### src/rtl/seg_pkg.sv
// Shared constants, FSM state type and the double-dabble adjust helper
// for the multiplexed 7-segment scan controller.
package seg_pkg;

   localparam int          NDIG        = 6;
   localparam logic [23:0] DEC_MAX     = 24'd999999;
   localparam logic [23:0] OVF_PATTERN = 24'hFFFFFF;

   typedef enum logic [1:0] {
      IDLE   = 2'd0,
      CONV   = 2'd1,
      COMMIT = 2'd2
   } state_e;

   // Add 3 to every BCD nibble that is 5 or more, ahead of the left shift.
   function automatic logic [27:0] dd_adjust(input logic [27:0] bcd);
      logic [27:0] r;
      r = bcd;
      for (int k = 0; k < 7; k++) begin
         if (r[4*k +: 4] >= 4'd5) begin
            r[4*k +: 4] = r[4*k +: 4] + 4'd3;
         end
      end
      return r;
   endfunction

endpackage

### src/rtl/bin2bcd_seq.sv
// Serial double-dabble converter: 24-bit binary to BCD, one bit per cycle.
// The first iteration happens on the start edge itself, so done_o pulses
// 24 cycles after start and the result is then held until the next start.
module bin2bcd_seq
   import seg_pkg::*;
(
   input  logic        clk_i,
   input  logic        rst_ni,
   input  logic        start_i,
   input  logic [23:0] bin_i,
   output logic        busy_o,
   output logic        done_o,
   output logic [23:0] bcd_o
);

   logic [27:0] bcd_q, bcd_d;
   logic [23:0] sh_q,  sh_d;
   logic [4:0]  cnt_q;
   logic        busy_q;
   logic        done_q;

   // One double-dabble iteration on the current accumulator / shift register.
   always_comb begin
      logic [27:0] adj;
      adj   = dd_adjust(bcd_q);
      bcd_d = {adj[26:0], sh_q[23]};
      sh_d  = {sh_q[22:0], 1'b0};
   end

   // Iteration sequencing; reset aborts any conversion in flight.
   always_ff @(posedge clk_i or negedge rst_ni) begin
      if (!rst_ni) begin
         bcd_q  <= '0;
         sh_q   <= '0;
         cnt_q  <= '0;
         busy_q <= 1'b0;
         done_q <= 1'b0;
      end else begin
         done_q <= 1'b0;
         if (start_i && !busy_q) begin
            bcd_q  <= {27'd0, bin_i[23]};
            sh_q   <= {bin_i[22:0], 1'b0};
            cnt_q  <= 5'd1;
            busy_q <= 1'b1;
         end else if (busy_q) begin
            bcd_q <= bcd_d;
            sh_q  <= sh_d;
            cnt_q <= cnt_q + 5'd1;
            if (cnt_q == 5'd23) begin
               busy_q <= 1'b0;
               done_q <= 1'b1;
            end
         end
      end
   end

   assign busy_o = busy_q;
   assign done_o = done_q;
   assign bcd_o  = bcd_q[23:0];

endmodule

### src/rtl/seg_scan_ctrl.sv
// 6-digit multiplexed 7-segment sequencer: load handshake, decimal/hex
// display register, digit scan, brightness PWM and leading-zero blanking.
module seg_scan_ctrl
   import seg_pkg::*;
#(
   parameter logic [15:0] DWELL = 16'd20000,
   parameter int          PWM_W = 4
) (
   input  logic             iCLK,
   input  logic             iRST_n,
   input  logic [23:0]      iNum,
   input  logic             iIsHex,
   input  logic             iLoad,
   input  logic             iLZB,
   input  logic [PWM_W-1:0] iBright,
   output logic             oBusy,
   output logic             oOvf,
   output logic [3:0]       oDigit,
   output logic [5:0]       oSel
);

   state_e           state_q;
   logic [23:0]      num_q;
   logic [23:0]      disp_q;
   logic             hex_q;
   logic             busy_q;
   logic             ovf_q;

   logic [15:0]      dwell_q, dwell_d;
   logic [2:0]       idx_q,   idx_d;
   logic [PWM_W-1:0] pwm_q,   pwm_d;
   logic [3:0]       digit_q, digit_d;
   logic [5:0]       sel_q,   sel_d;

   logic             accept;
   logic             cvt_start;
   logic             cvt_busy;
   logic             cvt_done;
   logic [23:0]      cvt_bcd;

   assign accept    = iLoad && !busy_q;
   assign cvt_start = (state_q == IDLE) && accept && !iIsHex;

   bin2bcd_seq u_bin2bcd (
      .clk_i   (iCLK),
      .rst_ni  (iRST_n),
      .start_i (cvt_start),
      .bin_i   (iNum),
      .busy_o  (cvt_busy),
      .done_o  (cvt_done),
      .bcd_o   (cvt_bcd)
   );

   // Load FSM: hex loads land immediately, decimal loads go through the
   // converter and the display register is only written whole in COMMIT.
   always_ff @(posedge iCLK or negedge iRST_n) begin
      if (!iRST_n) begin
         state_q <= IDLE;
         num_q   <= '0;
         disp_q  <= '0;
         hex_q   <= 1'b0;
         busy_q  <= 1'b0;
         ovf_q   <= 1'b0;
      end else begin
         case (state_q)
            IDLE: begin
               if (accept) begin
                  num_q <= iNum;
                  hex_q <= iIsHex;
                  if (iIsHex) begin
                     disp_q <= iNum;
                     ovf_q  <= 1'b0;
                  end else begin
                     state_q <= CONV;
                     busy_q  <= 1'b1;
                  end
               end
            end
            CONV: begin
               if (cvt_done) begin
                  state_q <= COMMIT;
               end
            end
            COMMIT: begin
               if (num_q > DEC_MAX) begin
                  disp_q <= OVF_PATTERN;
                  ovf_q  <= 1'b1;
               end else begin
                  disp_q <= cvt_bcd;
                  ovf_q  <= 1'b0;
               end
               state_q <= IDLE;
               busy_q  <= 1'b0;
            end
            default: begin
               state_q <= IDLE;
               busy_q  <= 1'b0;
            end
         endcase
      end
   end

   // Free-running dwell / digit index / PWM counters, independent of the FSM.
   always_comb begin
      pwm_d   = pwm_q + 1'b1;
      dwell_d = dwell_q + 16'd1;
      idx_d   = idx_q;
      if (dwell_q == DWELL - 16'd1) begin
         dwell_d = '0;
         idx_d   = (idx_q == 3'(NDIG - 1)) ? 3'd0 : idx_q + 3'd1;
      end
   end

   // Output selection: nibble for the current index plus all blank sources.
   always_comb begin
      logic pwm_blank;
      logic lzb_blank;
      logic edge_blank;
      digit_d    = disp_q[{idx_q, 2'b00} +: 4];
      pwm_blank  = (pwm_q >= iBright) && (iBright != '1);
      lzb_blank  = !hex_q && iLZB && !ovf_q && (idx_q != 3'd0) &&
                   ((disp_q >> {idx_q, 2'b00}) == 24'd0);
      edge_blank = (dwell_q == DWELL - 16'd1);
      sel_d      = ~(6'b100000 >> idx_q);
      if (pwm_blank || lzb_blank || edge_blank) begin
         sel_d = 6'b111111;
      end
   end

   // Scan counters and registered digit/select outputs.
   always_ff @(posedge iCLK or negedge iRST_n) begin
      if (!iRST_n) begin
         dwell_q <= '0;
         idx_q   <= '0;
         pwm_q   <= '0;
         digit_q <= '0;
         sel_q   <= 6'b111111;
      end else begin
         dwell_q <= dwell_d;
         idx_q   <= idx_d;
         pwm_q   <= pwm_d;
         digit_q <= digit_d;
         sel_q   <= sel_d;
      end
   end

   assign oBusy  = busy_q;
   assign oOvf   = ovf_q;
   assign oDigit = digit_q;
   assign oSel   = sel_q;

endmodule

### config.mk
export PLATFORM = asap7
export DESIGN_NAME = seg_scan_ctrl
export DESIGN_NICKNAME = d
export VERILOG_FILES = /design/src/rtl/seg_pkg.sv /design/src/rtl/bin2bcd_seq.sv /design/src/rtl/seg_scan_ctrl.sv
export SDC_FILE = /design/constraint.sdc
export NUM_CORES = 1
export LEC_CHECK = 0
export BUFFER_PORTS_ARGS = -buffer_cell BUFx4_ASAP7_75t_R
export CORE_MARGIN = 1.2
export CORE_UTILIZATION = 60
export CORNER = TC
export DETAILED_ROUTE_END_ITERATION = 12
export MAX_ROUTING_LAYER = M5
export PLACE_DENSITY = 0.81
export SLEW_MARGIN = 20
export SYNTH_ARGS = -nofsm -noshare
export SYNTH_HDL_FRONTEND = slang
export SYNTH_SLANG_ARGS = --single-unit
### constraint.sdc
# times in ps, capacitances in fF
create_clock -name iCLK -period 1040 [get_ports iCLK]
set_clock_uncertainty 20 [all_clocks]
set_input_delay 52 -clock iCLK [delete_from_list [all_inputs] [get_ports iCLK]]
set_output_delay 52 -clock iCLK [all_outputs]
set_load 1 [all_outputs]
* Yosys cells after proc, flatten, opt, wreduce, memory -nomap -nowiden
Cells that the tools add are included.
Storage, ports and cells: bits in registers 145, latch bits 0, bits in writable memories 0, ROM bits 0, input bits 33, output and inout port bits 12, word-level logic and storage cells 113, memories kept 0
Operators by class: add/sub/neg operators 11, multipliers 0, div/mod/pow operators 0, $lt $le $gt $ge 9, equal/unequal tests 10, shift-type cells 3, muxes and demuxes 37, bitwise operators 2, reductions and logical operators 25
Operator list (count):
- $mux W24 | 5
- $mux W28 | 2
- $pmux W24 S2 | 1
- $ge A4 B3 Y1 const B | 7
- $add A4 B2 Y4 const B | 6
- $gt A24 B20 Y1 const B | 1
- $logic_not A24 Y1 | 1
- $mux W4 | 6
- $shiftx A24 B6 Y4 | 1
- $shr A24 B5 Y24 | 1
- $add A16 B1 Y16 const B | 1
- $eq A16 B15 Y1 const B | 1
- $mux W16 | 1
- $mux W1 | 11
- $mux W5 | 2
- $logic_and A1 B1 Y1 | 9
- $reduce_and A3 Y1 | 3
- $mux W2 | 3
- $mux W3 | 2
- $mux W6 | 1
- $ne A2 B2 Y1 const B | 3
- $not A6 Y6 | 1
- $shr A6 B3 Y6 const A | 1
- $add A5 B1 Y5 const B | 1
- 19 further kinds | 26

* Depth between registers and ports, before layout
Gate-level depths: netlist (run 1).
word-level depth 8, mapped depth 8, gate-level depth less buffers 7

* By module
Synthesis (run 1) repeated with hierarchy kept, for this count alone.
Unflattened totals: cells, all modules 731, area, all modules 105.180 sq um
Modules (own cells, without submodules):
- seg_scan_ctrl | instances 1, cells an instance 428, area each 61.498 sq um, seq. area each 30.326 sq um
- bin2bcd_seq | instances 1, cells an instance 303, area each 43.682 sq um, seq. area each 20.470 sq um

* Worst setup path before layout (run 1)
OpenSTA, ideal clock, no wires.
path type register to register, start register idx_q[0], end register sel_q[4] (netlist: oSel[4]), library setup time 27.6 ps, arrival 314.8 ps, required time 992.4 ps, setup slack 677.6 ps, cell stages (with the launch flop) 8, buffers on the path 1, clock period less this slack 362.4 ps, cell sequence DFFASRHQNx1 -> BUFx6f -> AND5x1 -> AOI21x1 -> OR5x1 -> AO211x2 -> OR5x1 -> NAND3x1
On the way: cells in the longest elaborated chain, start to end 6, elaborated cells between the ends (all ways) 10, classes of those cells shift (2); mux (1); bitwise (1); reduce/logical (6)
RTL lines:
- start: declaration | line seg_scan_ctrl.sv:30 | logic [2:0] idx_q, idx_d;
- start signal: assignment | line seg_scan_ctrl.sv:140 | idx_q <= idx_d;
- $shr A24 B5 Y24 or $reduce_bool A3 Y1 (tied branches) | line seg_scan_ctrl.sv:122, seg_scan_ctrl.sv:121
- $logic_not A24 Y1 or $logic_and A1 B1 Y1 (tied branches) | line seg_scan_ctrl.sv:122, seg_scan_ctrl.sv:121
- $logic_and A1 B1 Y1 | line seg_scan_ctrl.sv:121 | lzb_blank = !hex_q && iLZB && !ovf_q && (idx_q != 3'd0) &&
- $logic_or A1 B1 Y1 (2 in a row) | line seg_scan_ctrl.sv:125 | if (pwm_blank || lzb_blank || edge_blank) begin
- $mux W6 * | line seg_scan_ctrl.sv:125
- via sel_d[4] | line seg_scan_ctrl.sv:33 | logic [5:0] sel_q, sel_d;
- end signal: assignment | line seg_scan_ctrl.sv:143 | sel_q <= sel_d;
- end: declaration | line seg_scan_ctrl.sv:33
The timed path passes the listed nets; every way through them passes the cells marked *. A chain may end at the register's enable or synchronous reset.

* Worst setup path in the final report (run 1)
start register state_q[1], end register u_bin2bcd.sh_q[21]
On the way: cells in the longest elaborated chain, start to end 5, elaborated cells between the ends (all ways) 6, classes of those cells mux (1); reduce/logical (5)
RTL lines:
- start: declaration | line seg_scan_ctrl.sv:22 | state_e state_q;
- start signal: assignment | line seg_scan_ctrl.sv:58 | state_q <= IDLE;
- start signal: assignment | line seg_scan_ctrl.sv:74 | state_q <= CONV;
- start signal: assignment | line seg_scan_ctrl.sv:81 | state_q <= COMMIT;
- $logic_not A2 Y1 * | line seg_scan_ctrl.sv:42 | assign cvt_start = (state_q == IDLE) && accept && !iIsHex;
- $logic_and A1 B1 Y1 * (2 in a row) | line seg_scan_ctrl.sv:42
- $logic_and A1 B1 Y1 * | line bin2bcd_seq.sv:40 | if (start_i && !busy_q) begin
- $mux W24 or $reduce_bool A2 Y1 (tied branches)
- end signal: assignment | line bin2bcd_seq.sv:42 | sh_q <= {bin_i[22:0], 1'b0};
- end: declaration | line bin2bcd_seq.sv:17 | logic [23:0] sh_q, sh_d;
Mark *: on every way between the ends. The rest lies on a longest branch, timed or not.

==> impl_metrics.sql, run 1 <==
INSERT INTO impl_metrics (metric_group, metric, value, unit) VALUES
('outcome', 'run_status', 'completed', ''),
('synth', 'synth_warnings', '1', ''),
('critical_path', 'critical_path_end_type', 'flop', ''),
('clock_tree', 'clockBufferDepth', '2', ''),
('power_and_ir_drop', 'power.leakage', '84.8', 'nW'),
('drt', 'wl_m2', '673', 'um'),
('sta', 'report.final.slew_viol_count', '0', ''),
('clock_tree', 'cts_post_setup_buffers_inserted', '0', ''),
('layout', 'layout.core_utilization', '72.2', '%'),
('synth', 'synthesis.instances', '696', ''),
('drt', 'vias_per_cell', '7.32', ''),
('synth', 'postSynthAreaPerCell', '0.150', 'um^2'),
('clock_tree', 'cts_resized', '0', ''),
('die', 'die_w', '15.6', 'um'),
('synth', 'synth_async_sr_flop_share', '100', '%'),
('sta', 'max_freq', '2110', 'MHz'),
('sta', 'post-route-period-util', '45.5', '%'),
('power_and_ir_drop', 'pwr_density_cell', '5570', 'nW/um^2'),
('layout', 'area.growth.synth_to_final', '17.9', '%'),
('global_routing', 'global_route.overflow_total', '0', ''),
('drt', 'num_vias', '7352', ''),
('critical_path', 'cp.arrival', '511', 'ps'),
('power_and_ir_drop', 'peakVddDrop', '1.68', 'mV'),
('global_routing', 'first_global_vias', '6679', ''),
('sta', 'report.final.setup_viol', '0', ''),
('synth', 'netlist_area', '104', 'um^2'),
('die', 'coreArea', '170', 'um^2'),
('sta', 'tightest_slew_margin_relative_to_the_limit', '29.9', '%'),
('sta', 'fin_setup_tns', '0', 'ps'),
('synth', 'ys_seq_elements', '134', ''),
('drt', 'm4RoutedLength', '211', 'um'),
('placement', 'gpl.final_weighted_congestion', '0.639', ''),
('layout', 'final_layout_size_suffix_gt1_share', '27.5', '%'),
('sta', 'rsz0062_at_grt', 'false', ''),
('drt', 'initialDrtViolationCount', '270', ''),
('synth', 'yosys_cell_types', '36', ''),
('worst_hold_path', 'hold_path_class', 'in2async', ''),
('drt', 'route.detailed.wl_per_inst', '2.00', 'um'),
('critical_path', 'rr_startpoint', 'state_q[1]', ''),
('placement', 'numPortBuffers', '44', ''),
('clock_tree', 'ctsHtreeMaxLevel', '4', ''),
('drt', 'first_pass_iters', '4', ''),
('clock_tree', 'clock_transition_at_the_registers_of_the_reported_paths', '14', 'ps'),
('die', 'die_boundary_height', '15.6', 'um'),
('placement', 'place.detailed.hpwl', '1370', 'um'),
('drt', 'dr_wl_m3', '1090', 'um'),
('critical_path', 'critical_path.startpoint_type', 'flop', ''),
('critical_path', 'r2r_slack', '567', 'ps'),
('die', 'boundaryPins', '45', ''),
('job', 'maxCapViolCount', '0', ''),
('drt', 'route.detailed.drc', '0', ''),
('sta', 'worstMarginPinSlew', '224', 'ps'),
('sta', 'report.final.hold_viol_count', '0', ''),
('clock_tree', 'cts_inserted_buffers', '17', ''),
('drt', 'ant_nets', '0', ''),
('synth', 'synth_seq_area_share', '48.8', '%'),
('layout', 'design.final.nets', '929', ''),
('die', 'start_util', '61.2', '%'),
('layout', 'antennaDiodeCount', '0', ''),
('sta', 'final.min_clock_period', '473', 'ps'),
('global_routing', 'grt_first_pass_wirelength', '3300', 'um'),
('drt', 'totalWireLength', '2010', 'um'),
('synth', 'synth-main-ff-cell', 'DFFASRHQNx1_ASAP7_75t_R', ''),
('critical_path', 'path_max_fanout', '47', ''),
('clock_tree', 'cts_tree', 'done', ''),
('global_routing', 'globalRouteTotalUtil', '13.5', '%'),
('clock_tree', 'worst_skew_pair.late_latency', '85', 'ps'),
('clock_tree', 'cts_root_buffer', 'BUFx4_ASAP7_75t_R', ''),
('die', 'rows', '48', ''),
('critical_path', 'worstPathRequired', '1078', 'ps'),
('global_routing', 'grt_start_max_net_pins', '68', ''),
('clock_tree', 'cts.sinks', '134', ''),
('critical_path', 'startpoint', 'state_q[1]', ''),
('die', 'die_area', '243', 'um^2'),
('critical_path', 'timing.setup.critical_path_class', 'reg2reg', '');
[cells in the mapped netlist, types with 5 or more instances]
| master | n | share of area [%] |
|---|---|---|
| OAI22x1_ASAP7_75t_R | 11 | 1.5 |
| DFFASRHQNx1_ASAP7_75t_R | 134 | 49 |
| OA21x2_ASAP7_75t_R | 15 | 1.5 |
| AOI21x1_ASAP7_75t_R | 39 | 4.4 |
| AND4x1_ASAP7_75t_R | 13 | 1.3 |
| AO21x1_ASAP7_75t_R | 48 | 4.0 |
| OAI21x1_ASAP7_75t_R | 10 | 1.1 |
| AND2x2_ASAP7_75t_R | 24 | 2.0 |
| AO32x1_ASAP7_75t_R | 12 | 1.3 |
| OR2x2_ASAP7_75t_R | 9 | 0.76 |
| OA211x2_ASAP7_75t_R | 55 | 6.2 |
| XOR2x2_ASAP7_75t_R | 9 | 1.4 |
| NOR2x1_ASAP7_75t_R | 28 | 2.4 |
| OR3x1_ASAP7_75t_R | 52 | 4.4 |
| INVx1_ASAP7_75t_R | 54 | 2.3 |
| BUFx2_ASAP7_75t_R | 44 | 3.1 |
| AND3x1_ASAP7_75t_R | 16 | 1.3 |
| NAND2x1_ASAP7_75t_R | 85 | 7.1 |
| OR4x1_ASAP7_75t_R | 5 | 0.49 |
[power by group]
part | switching (mW) | internal (mW)
sequential | 0.0587 | 0.217
combinational | 0.126 | 0.129
clock | 0.0632 | 0.0896
total | 0.248 | 0.435
[cells by family (layout without fill, tap and decap cells)]
family / count (synthesis) / count (layout) / share of synthesized area, %
compound gates: 201 / 201 / 22.1
buf+inv: 103 / 183 / 5.82
xor+xnor: 14 / 14 / 2.17
simple gates: 243 / 243 / 21.1
flops: 134 / 134 / 48.8
other cells: 1 / 134 / 0.0420
[critical path, cell delays in order (launching register included)]
cell and delay [ps]:
DFFASRHQNx1_ASAP7_75t_R 109, AND4x1_ASAP7_75t_R 47, BUFx3_ASAP7_75t_R 56, AND2x2_ASAP7_75t_R 115, NAND2x1_ASAP7_75t_R 17, OA211x2_ASAP7_75t_R 44, AOI21x1_ASAP7_75t_R 16
[per-layer routing]
layer / GRT usage (%) / part of all wire [%] / vias up
M3: 22.0 / 54 / 543
M2: 23.7 / 33 / 4070
M7: - / 0 / -
M1: - / - / 2695
M4: 2.59 / 11 / 44
M6: - / 0 / 0
M5: 2.00 / 1.7 / 0
[registers in the layout, summed over array words and instances, names as in the netlist]
| register | flops |
|---|---|
| u_bin2bcd.done_o | 1 |
| u_bin2bcd.cnt_q | 5 |
| oBusy | 1 |
| u_bin2bcd.busy_o | 1 |
| num_q | 18 |
| oSel | 6 |
| dwell_q | 16 |
| disp_q | 24 |
| state_q | 2 |
| oDigit | 4 |
| u_bin2bcd.bcd_q | 24 |
| pwm_q | 4 |
| idx_q | 3 |
| oOvf | 1 |
| hex_q | 1 |
| u_bin2bcd.sh_q | 23 |
[worst paths after layout]
path	depth (start not counted)	end
max in group asynchronous	4	u_bin2bcd.bcd_q[6]
worst min-delay path	3	pwm_q[3]
worst max-delay path	6	u_bin2bcd.sh_q[21]
worst max register to register	6	u_bin2bcd.sh_q[21]
min in group iCLK	3	u_bin2bcd.sh_q[1]
worst min register to register	1	u_bin2bcd.sh_q[14]
[cells in the final DEF (no fill, tap or decap), types with 3 or more instances in the layout]
cell type and count:
OR4x1_ASAP7_75t_R 5, AND3x1_ASAP7_75t_R 16, OAI22x1_ASAP7_75t_R 11, NAND2x1_ASAP7_75t_R 85, AOI21x1_ASAP7_75t_R 39, INVx4_ASAP7_75t_R 5, AND2x2_ASAP7_75t_R 24, AO32x1_ASAP7_75t_R 12
DFFASRHQNx1_ASAP7_75t_R 134, BUFx8_ASAP7_75t_R 3, NOR2x1_ASAP7_75t_R 28, XOR2x2_ASAP7_75t_R 9, AND4x1_ASAP7_75t_R 13, OR3x1_ASAP7_75t_R 52, AOI221x1_ASAP7_75t_R 3, OR2x2_ASAP7_75t_R 9
AO21x1_ASAP7_75t_R 48, OAI21x1_ASAP7_75t_R 10, TIEHIx1_ASAP7_75t_R 134, OR5x1_ASAP7_75t_R 4, BUFx3_ASAP7_75t_R 4, AND5x1_ASAP7_75t_R 3, NAND3x1_ASAP7_75t_R 3, XNOR2x2_ASAP7_75t_R 4
BUFx4_ASAP7_75t_R 45, BUFx2_ASAP7_75t_R 47, OA211x2_ASAP7_75t_R 55, BUFx10_ASAP7_75t_R 18, INVx1_ASAP7_75t_R 53, OA21x2_ASAP7_75t_R 15
[what timing repair did]
item / in CTS / in global routing
hold buffers: 46 / 0
setup endpoints to repair: 0 / 0
hold endpoints to repair: 97 / 0
[cell type report]
cell class | instances | area [um^2]
inverter | 55 | 2.43
clock buffer | 23 | 4.37
sequential | 134 | 50.8
timing repair buffer | 96 | 8.49
multi-input combinational | 458 | 47.2
fill | 777 | 47.3
tie | 134 | 5.86
clock inverter | 9 | 0.787
tap | 96 | 2.80
[per-stage QoR]
step / cell area [um^2] / hold slack [ps] / total power [mW] / instances / setup WS [ps]
floorplan: 110 / 5.33 / 0.492 / 829 / 678
global placement: 114 / 36.4 / 0.516 / 925 / 584
detailed placement: 114 / 36.8 / 0.523 / 925 / 577
CTS: 122 / 2.43 / 0.679 / 1003 / 576
global route: 123 / 0.220 / 0.705 / 1005 / 558
finish: 123 / 1.84 / 0.683 / 1005 / 567
Note: power is estimated with default switching activity, not from simulation.
==> run 2, diff against run 1 <==
--- a/config.mk
+++ b/config.mk
@@ -5,6 +5,7 @@
 export SDC_FILE = /design/constraint.sdc
 export NUM_CORES = 1
 export LEC_CHECK = 0
+export ABC_AREA = 1
 export BUFFER_PORTS_ARGS = -buffer_cell BUFx4_ASAP7_75t_R
 export CORE_MARGIN = 1.2
 export CORE_UTILIZATION = 60
==> constraint.sdc (replaced) <==
# times in ps, capacitances in fF
create_clock -name iCLK -period 490 [get_ports iCLK]
set_clock_uncertainty 20 [all_clocks]
set_input_delay 24.5 -clock iCLK [delete_from_list [all_inputs] [get_ports iCLK]]
set_output_delay 24.5 -clock iCLK [all_outputs]
set_load 1 [all_outputs]
==> run 2 against run 1 <==
- clock-buffer cell count is 6 higher
- fmax is 27% higher
- non-clock buffer count is 66 higher
- synthesized cell count is 1.6% higher
- sequential share of layout area is 2.3 points lower
- global-route usage is 0.76 points higher
- register-to-register slack worse by 450 ps
- flip-flop and latch count stayed put
- highest routed layer unchanged
==> impl_metrics.sql, run 2 <==
INSERT INTO impl_metrics (metric_group, metric, value, unit) VALUES
('synth', 'yosys_cell_types', '35', ''),
('sta', 'final.min_clock_period', '371', 'ps'),
('drt', 'initialDrtViolationCount', '150', ''),
('sta', 'report.final.hold_viol_count', '0', ''),
('drt', 'totalWireLength', '2140', 'um'),
('synth', 'synth-main-ff-cell', 'DFFASRHQNx1_ASAP7_75t_R', ''),
('layout', 'finalNonFillerCells', '1095', ''),
('sta', 'fin_setup_tns', '0', 'ps'),
('synth', 'netlist_area', '106', 'um^2'),
('drt', 'route.detailed.wl_per_inst', '1.96', 'um'),
('clock_tree', 'cts_inserted_buffers', '17', ''),
('synth', 'ys_seq_elements', '134', ''),
('sta', 'tightest_slew_margin_relative_to_the_limit', '25.1', '%'),
('critical_path', 'worstPathRequired', '530', 'ps'),
('synth', 'synth.top_cells.by_area', 'DFFASRHQNx1_ASAP7_75t_R (48%), NOR2x1_ASAP7_75t_R (6.0%), NAND2x1_ASAP7_75t_R (4.6%)', ''),
('sta', 'worstMarginPinSlew', '240', 'ps'),
('clock_tree', 'cts_post_setup_buffers_inserted', '0', ''),
('synth', 'top_cell_types_by_occurrence_after_synthesis', 'DFFASRHQNx1_ASAP7_75t_R (134), INVx1_ASAP7_75t_R (108), NOR2x1_ASAP7_75t_R (73)', ''),
('synth', 'synth_seq_area_share', '48.0', '%'),
('die', 'coreArea', '171', 'um^2'),
('clock_tree', 'cts_tree', 'done', ''),
('clock_tree', 'hold_fix_buffers_cts', '106', ''),
('global_routing', 'global_route.overflow_total', '0', ''),
('clock_tree', 'worst_skew_pair.late_latency', '84', 'ps'),
('placement', 'place.detailed.hpwl', '1440', 'um'),
('critical_path', 'path_max_fanout', '40', ''),
('drt', 'first_pass_iters', '4', ''),
('synth', 'synth_top_area_share', '48.0', '%'),
('global_routing', 'first_global_vias', '7060', ''),
('die', 'rows', '48', ''),
('global_routing', 'grt_start_max_net_pins', '91', ''),
('job', 'maxCapViolCount', '0', ''),
('layout', 'design.final.nets', '1019', ''),
('sta', 'rsz0062_at_grt', 'false', ''),
('sta', 'report.final.setup_viol', '0', ''),
('sta', 'report.final.slew_viol_count', '0', ''),
('critical_path', 'cp_cell_sequence', 'BUFx3 -> INVx1 -> NOR2x1 -> NOR2x1 -> BUFx6f -> AOI211x1 -> AOI22x1', ''),
('critical_path', 'cp.arrival', '412', 'ps'),
('synth', 'post-synth-top-area-cell', 'DFFASRHQNx1_ASAP7_75t_R', ''),
('synth', 'postSynthAreaPerCell', '0.150', 'um^2'),
('die', 'die_boundary_height', '15.7', 'um'),
('critical_path', 'critical_path_end_type', 'flop', ''),
('worst_hold_path', 'hold_path_class', 'in2reg', ''),
('outcome', 'run_status', 'completed', ''),
('critical_path', 'critical_path.startpoint_type', 'flop', ''),
('drt', 'wl_m2', '699', 'um'),
('synth', 'yosys.cell_count.top_type', 'DFFASRHQNx1_ASAP7_75t_R', ''),
('clock_tree', 'ctsHtreeMaxLevel', '4', ''),
('clock_tree', 'clockBufferDepth', '2', ''),
('die', 'start_util', '61.7', '%'),
('die', 'die_area', '246', 'um^2'),
('critical_path', 'timing.setup.critical_path_class', 'reg2reg', ''),
('synth', 'synth_async_sr_flop_share', '100', '%'),
('critical_path', 'cp_slowest_stage_delay', '57', 'ps'),
('synth', 'synth_warnings', '1', ''),
('power_and_ir_drop', 'pwr_density_cell', '11000', 'nW/um^2'),
('clock_tree', 'cts_root_buffer', 'BUFx4_ASAP7_75t_R', ''),
('drt', 'ant_nets', '0', ''),
('drt', 'dr_wl_m3', '1120', 'um'),
('layout', 'area.growth.synth_to_final', '23.0', '%'),
('drt', 'm4RoutedLength', '262', 'um'),
('global_routing', 'grt_first_pass_wirelength', '3470', 'um'),
('global_routing', 'globalRouteTotalUtil', '14.2', '%'),
('drt', 'vias_per_cell', '6.92', ''),
('layout', 'antennaDiodeCount', '0', ''),
('layout', 'layout_top_registers', 'disp_q (24), u_bin2bcd.bcd_q (24), u_bin2bcd.sh_q (23)', ''),
('placement', 'numPortBuffers', '44', ''),
('critical_path', 'cell_occurring_most_often_along_the_worst_timing_path', 'NOR2x1_ASAP7_75t_R', ''),
('die', 'die_w', '15.7', 'um'),
('drt', 'num_vias', '7574', ''),
('critical_path', 'worst_path_max_delay_cell', 'BUFx6f_ASAP7_75t_R', ''),
('sta', 'post-route-period-util', '75.8', '%'),
('power_and_ir_drop', 'power.leakage', '90.0', 'nW'),
('critical_path', 'r2r_slack', '119', 'ps'),
('die', 'boundaryPins', '45', ''),
('power_and_ir_drop', 'peakVddDrop', '3.32', 'mV'),
('layout', 'layout.cells.most_common_list', 'DFFASRHQNx1_ASAP7_75t_R (134), TIEHIx1_ASAP7_75t_R (134), BUFx2_ASAP7_75t_R (109)', ''),
('clock_tree', 'cts.sinks', '134', ''),
('synth', 'synthesis.instances', '707', ''),
('placement', 'gpl.final_weighted_congestion', '0.667', ''),
('layout', 'final_layout_size_suffix_gt1_share', '25.2', '%'),
('clock_tree', 'clock_transition_at_the_registers_of_the_reported_paths', '14', 'ps'),
('drt', 'route.detailed.drc', '0', ''),
('placement', 'place.detailed.instances', '957', ''),
('sta', 'fin_ws', '119', 'ps'),
('sta', 'max_freq', '2690', 'MHz'),
('placement', 'dp_slack', '125', 'ps');
-- run 2: layout make-up --
| type | count | area, um^2 |
|---|---|---|
| Multi-Input combinational cell | 426 | 46.5 |
| Inverter | 111 | 5.03 |
| Sequential cell | 134 | 50.8 |
| Timing Repair Buffer | 162 | 13.6 |
| Fill cell | 735 | 41.4 |
| Tie cell | 134 | 5.86 |
| Clock inverter | 3 | 0.277 |
| Tap cell | 96 | 2.80 |
| Clock buffer | 29 | 5.23 |
-- run 2: report_power, final --
| part | internal, mW | switching (mW) |
|---|---|---|
| logic | 0.261 | 0.273 |
| clock network | 0.218 | 0.126 |
| registers | 0.453 | 0.0979 |
| total | 0.931 | 0.497 |
-- run 2: per-stage QoR --
stage	utilization (%)	cell area (um^2)	hold slack (ps)	total power, mW
CTS	75.9	130	1.90	1.42
finish	75.9	130	6.80	1.43
detailed placement	68.1	117	32.8	1.04
global placement	67.9	116	32.2	1.02
floorplan	-	112	-22.2	0.958
global route	75.9	130	2.42	1.47
-- run 2: kinds of logic (layout without fill, tap and decap cells) --
kind of cell / Yosys count / in the layout / synth area share, %
DFF: 134 / 134 / 48.0
and+or+nand+nor: 221 / 221 / 19.4
AOI/OAI and AO/OA: 184 / 184 / 21.5
other: 1 / 134 / 0.0414
buffers and inverters: 146 / 305 / 7.96
xor gates and xnor gates: 19 / 19 / 2.88
adders and majority gates: 2 / 2 / 0.248
-- run 2: worst paths after layout --
kind                       startpoint                  to  depth (start not counted)
min in group asynchronous      iRST_n           oDigit[1]                          6
max in group asynchronous      iRST_n  u_bin2bcd.bcd_q[0]                          6
setup reg to reg           state_q[0]          disp_q[17]                          7
hold reg to reg            dwell_q[0]          dwell_q[0]                          0
setup / recovery           state_q[0]          disp_q[17]                          7
hold / removal                iNum[4]   u_bin2bcd.sh_q[5]                          5
-- run 2: per-layer routing --
metal / vias to the layer above / part of all wire, % / global-route usage (%)
M7: - / 0 / -
M6: 0 / 0 / -
M5: 0 / 3.0 / 3.19
M4: 56 / 12 / 2.62
M3: 541 / 52 / 23.0
M2: 4168 / 33 / 24.6
M1: 2809 / - / -
-- run 2: critical path, delay by kind of cell (launching register included) --
kind | cells | cell delay [ps]
and+or+nand+nor | 2 | 82
AOI/OAI and AO/OA | 2 | 52
buffers and inverters | 3 | 122
DFF | 1 | 56
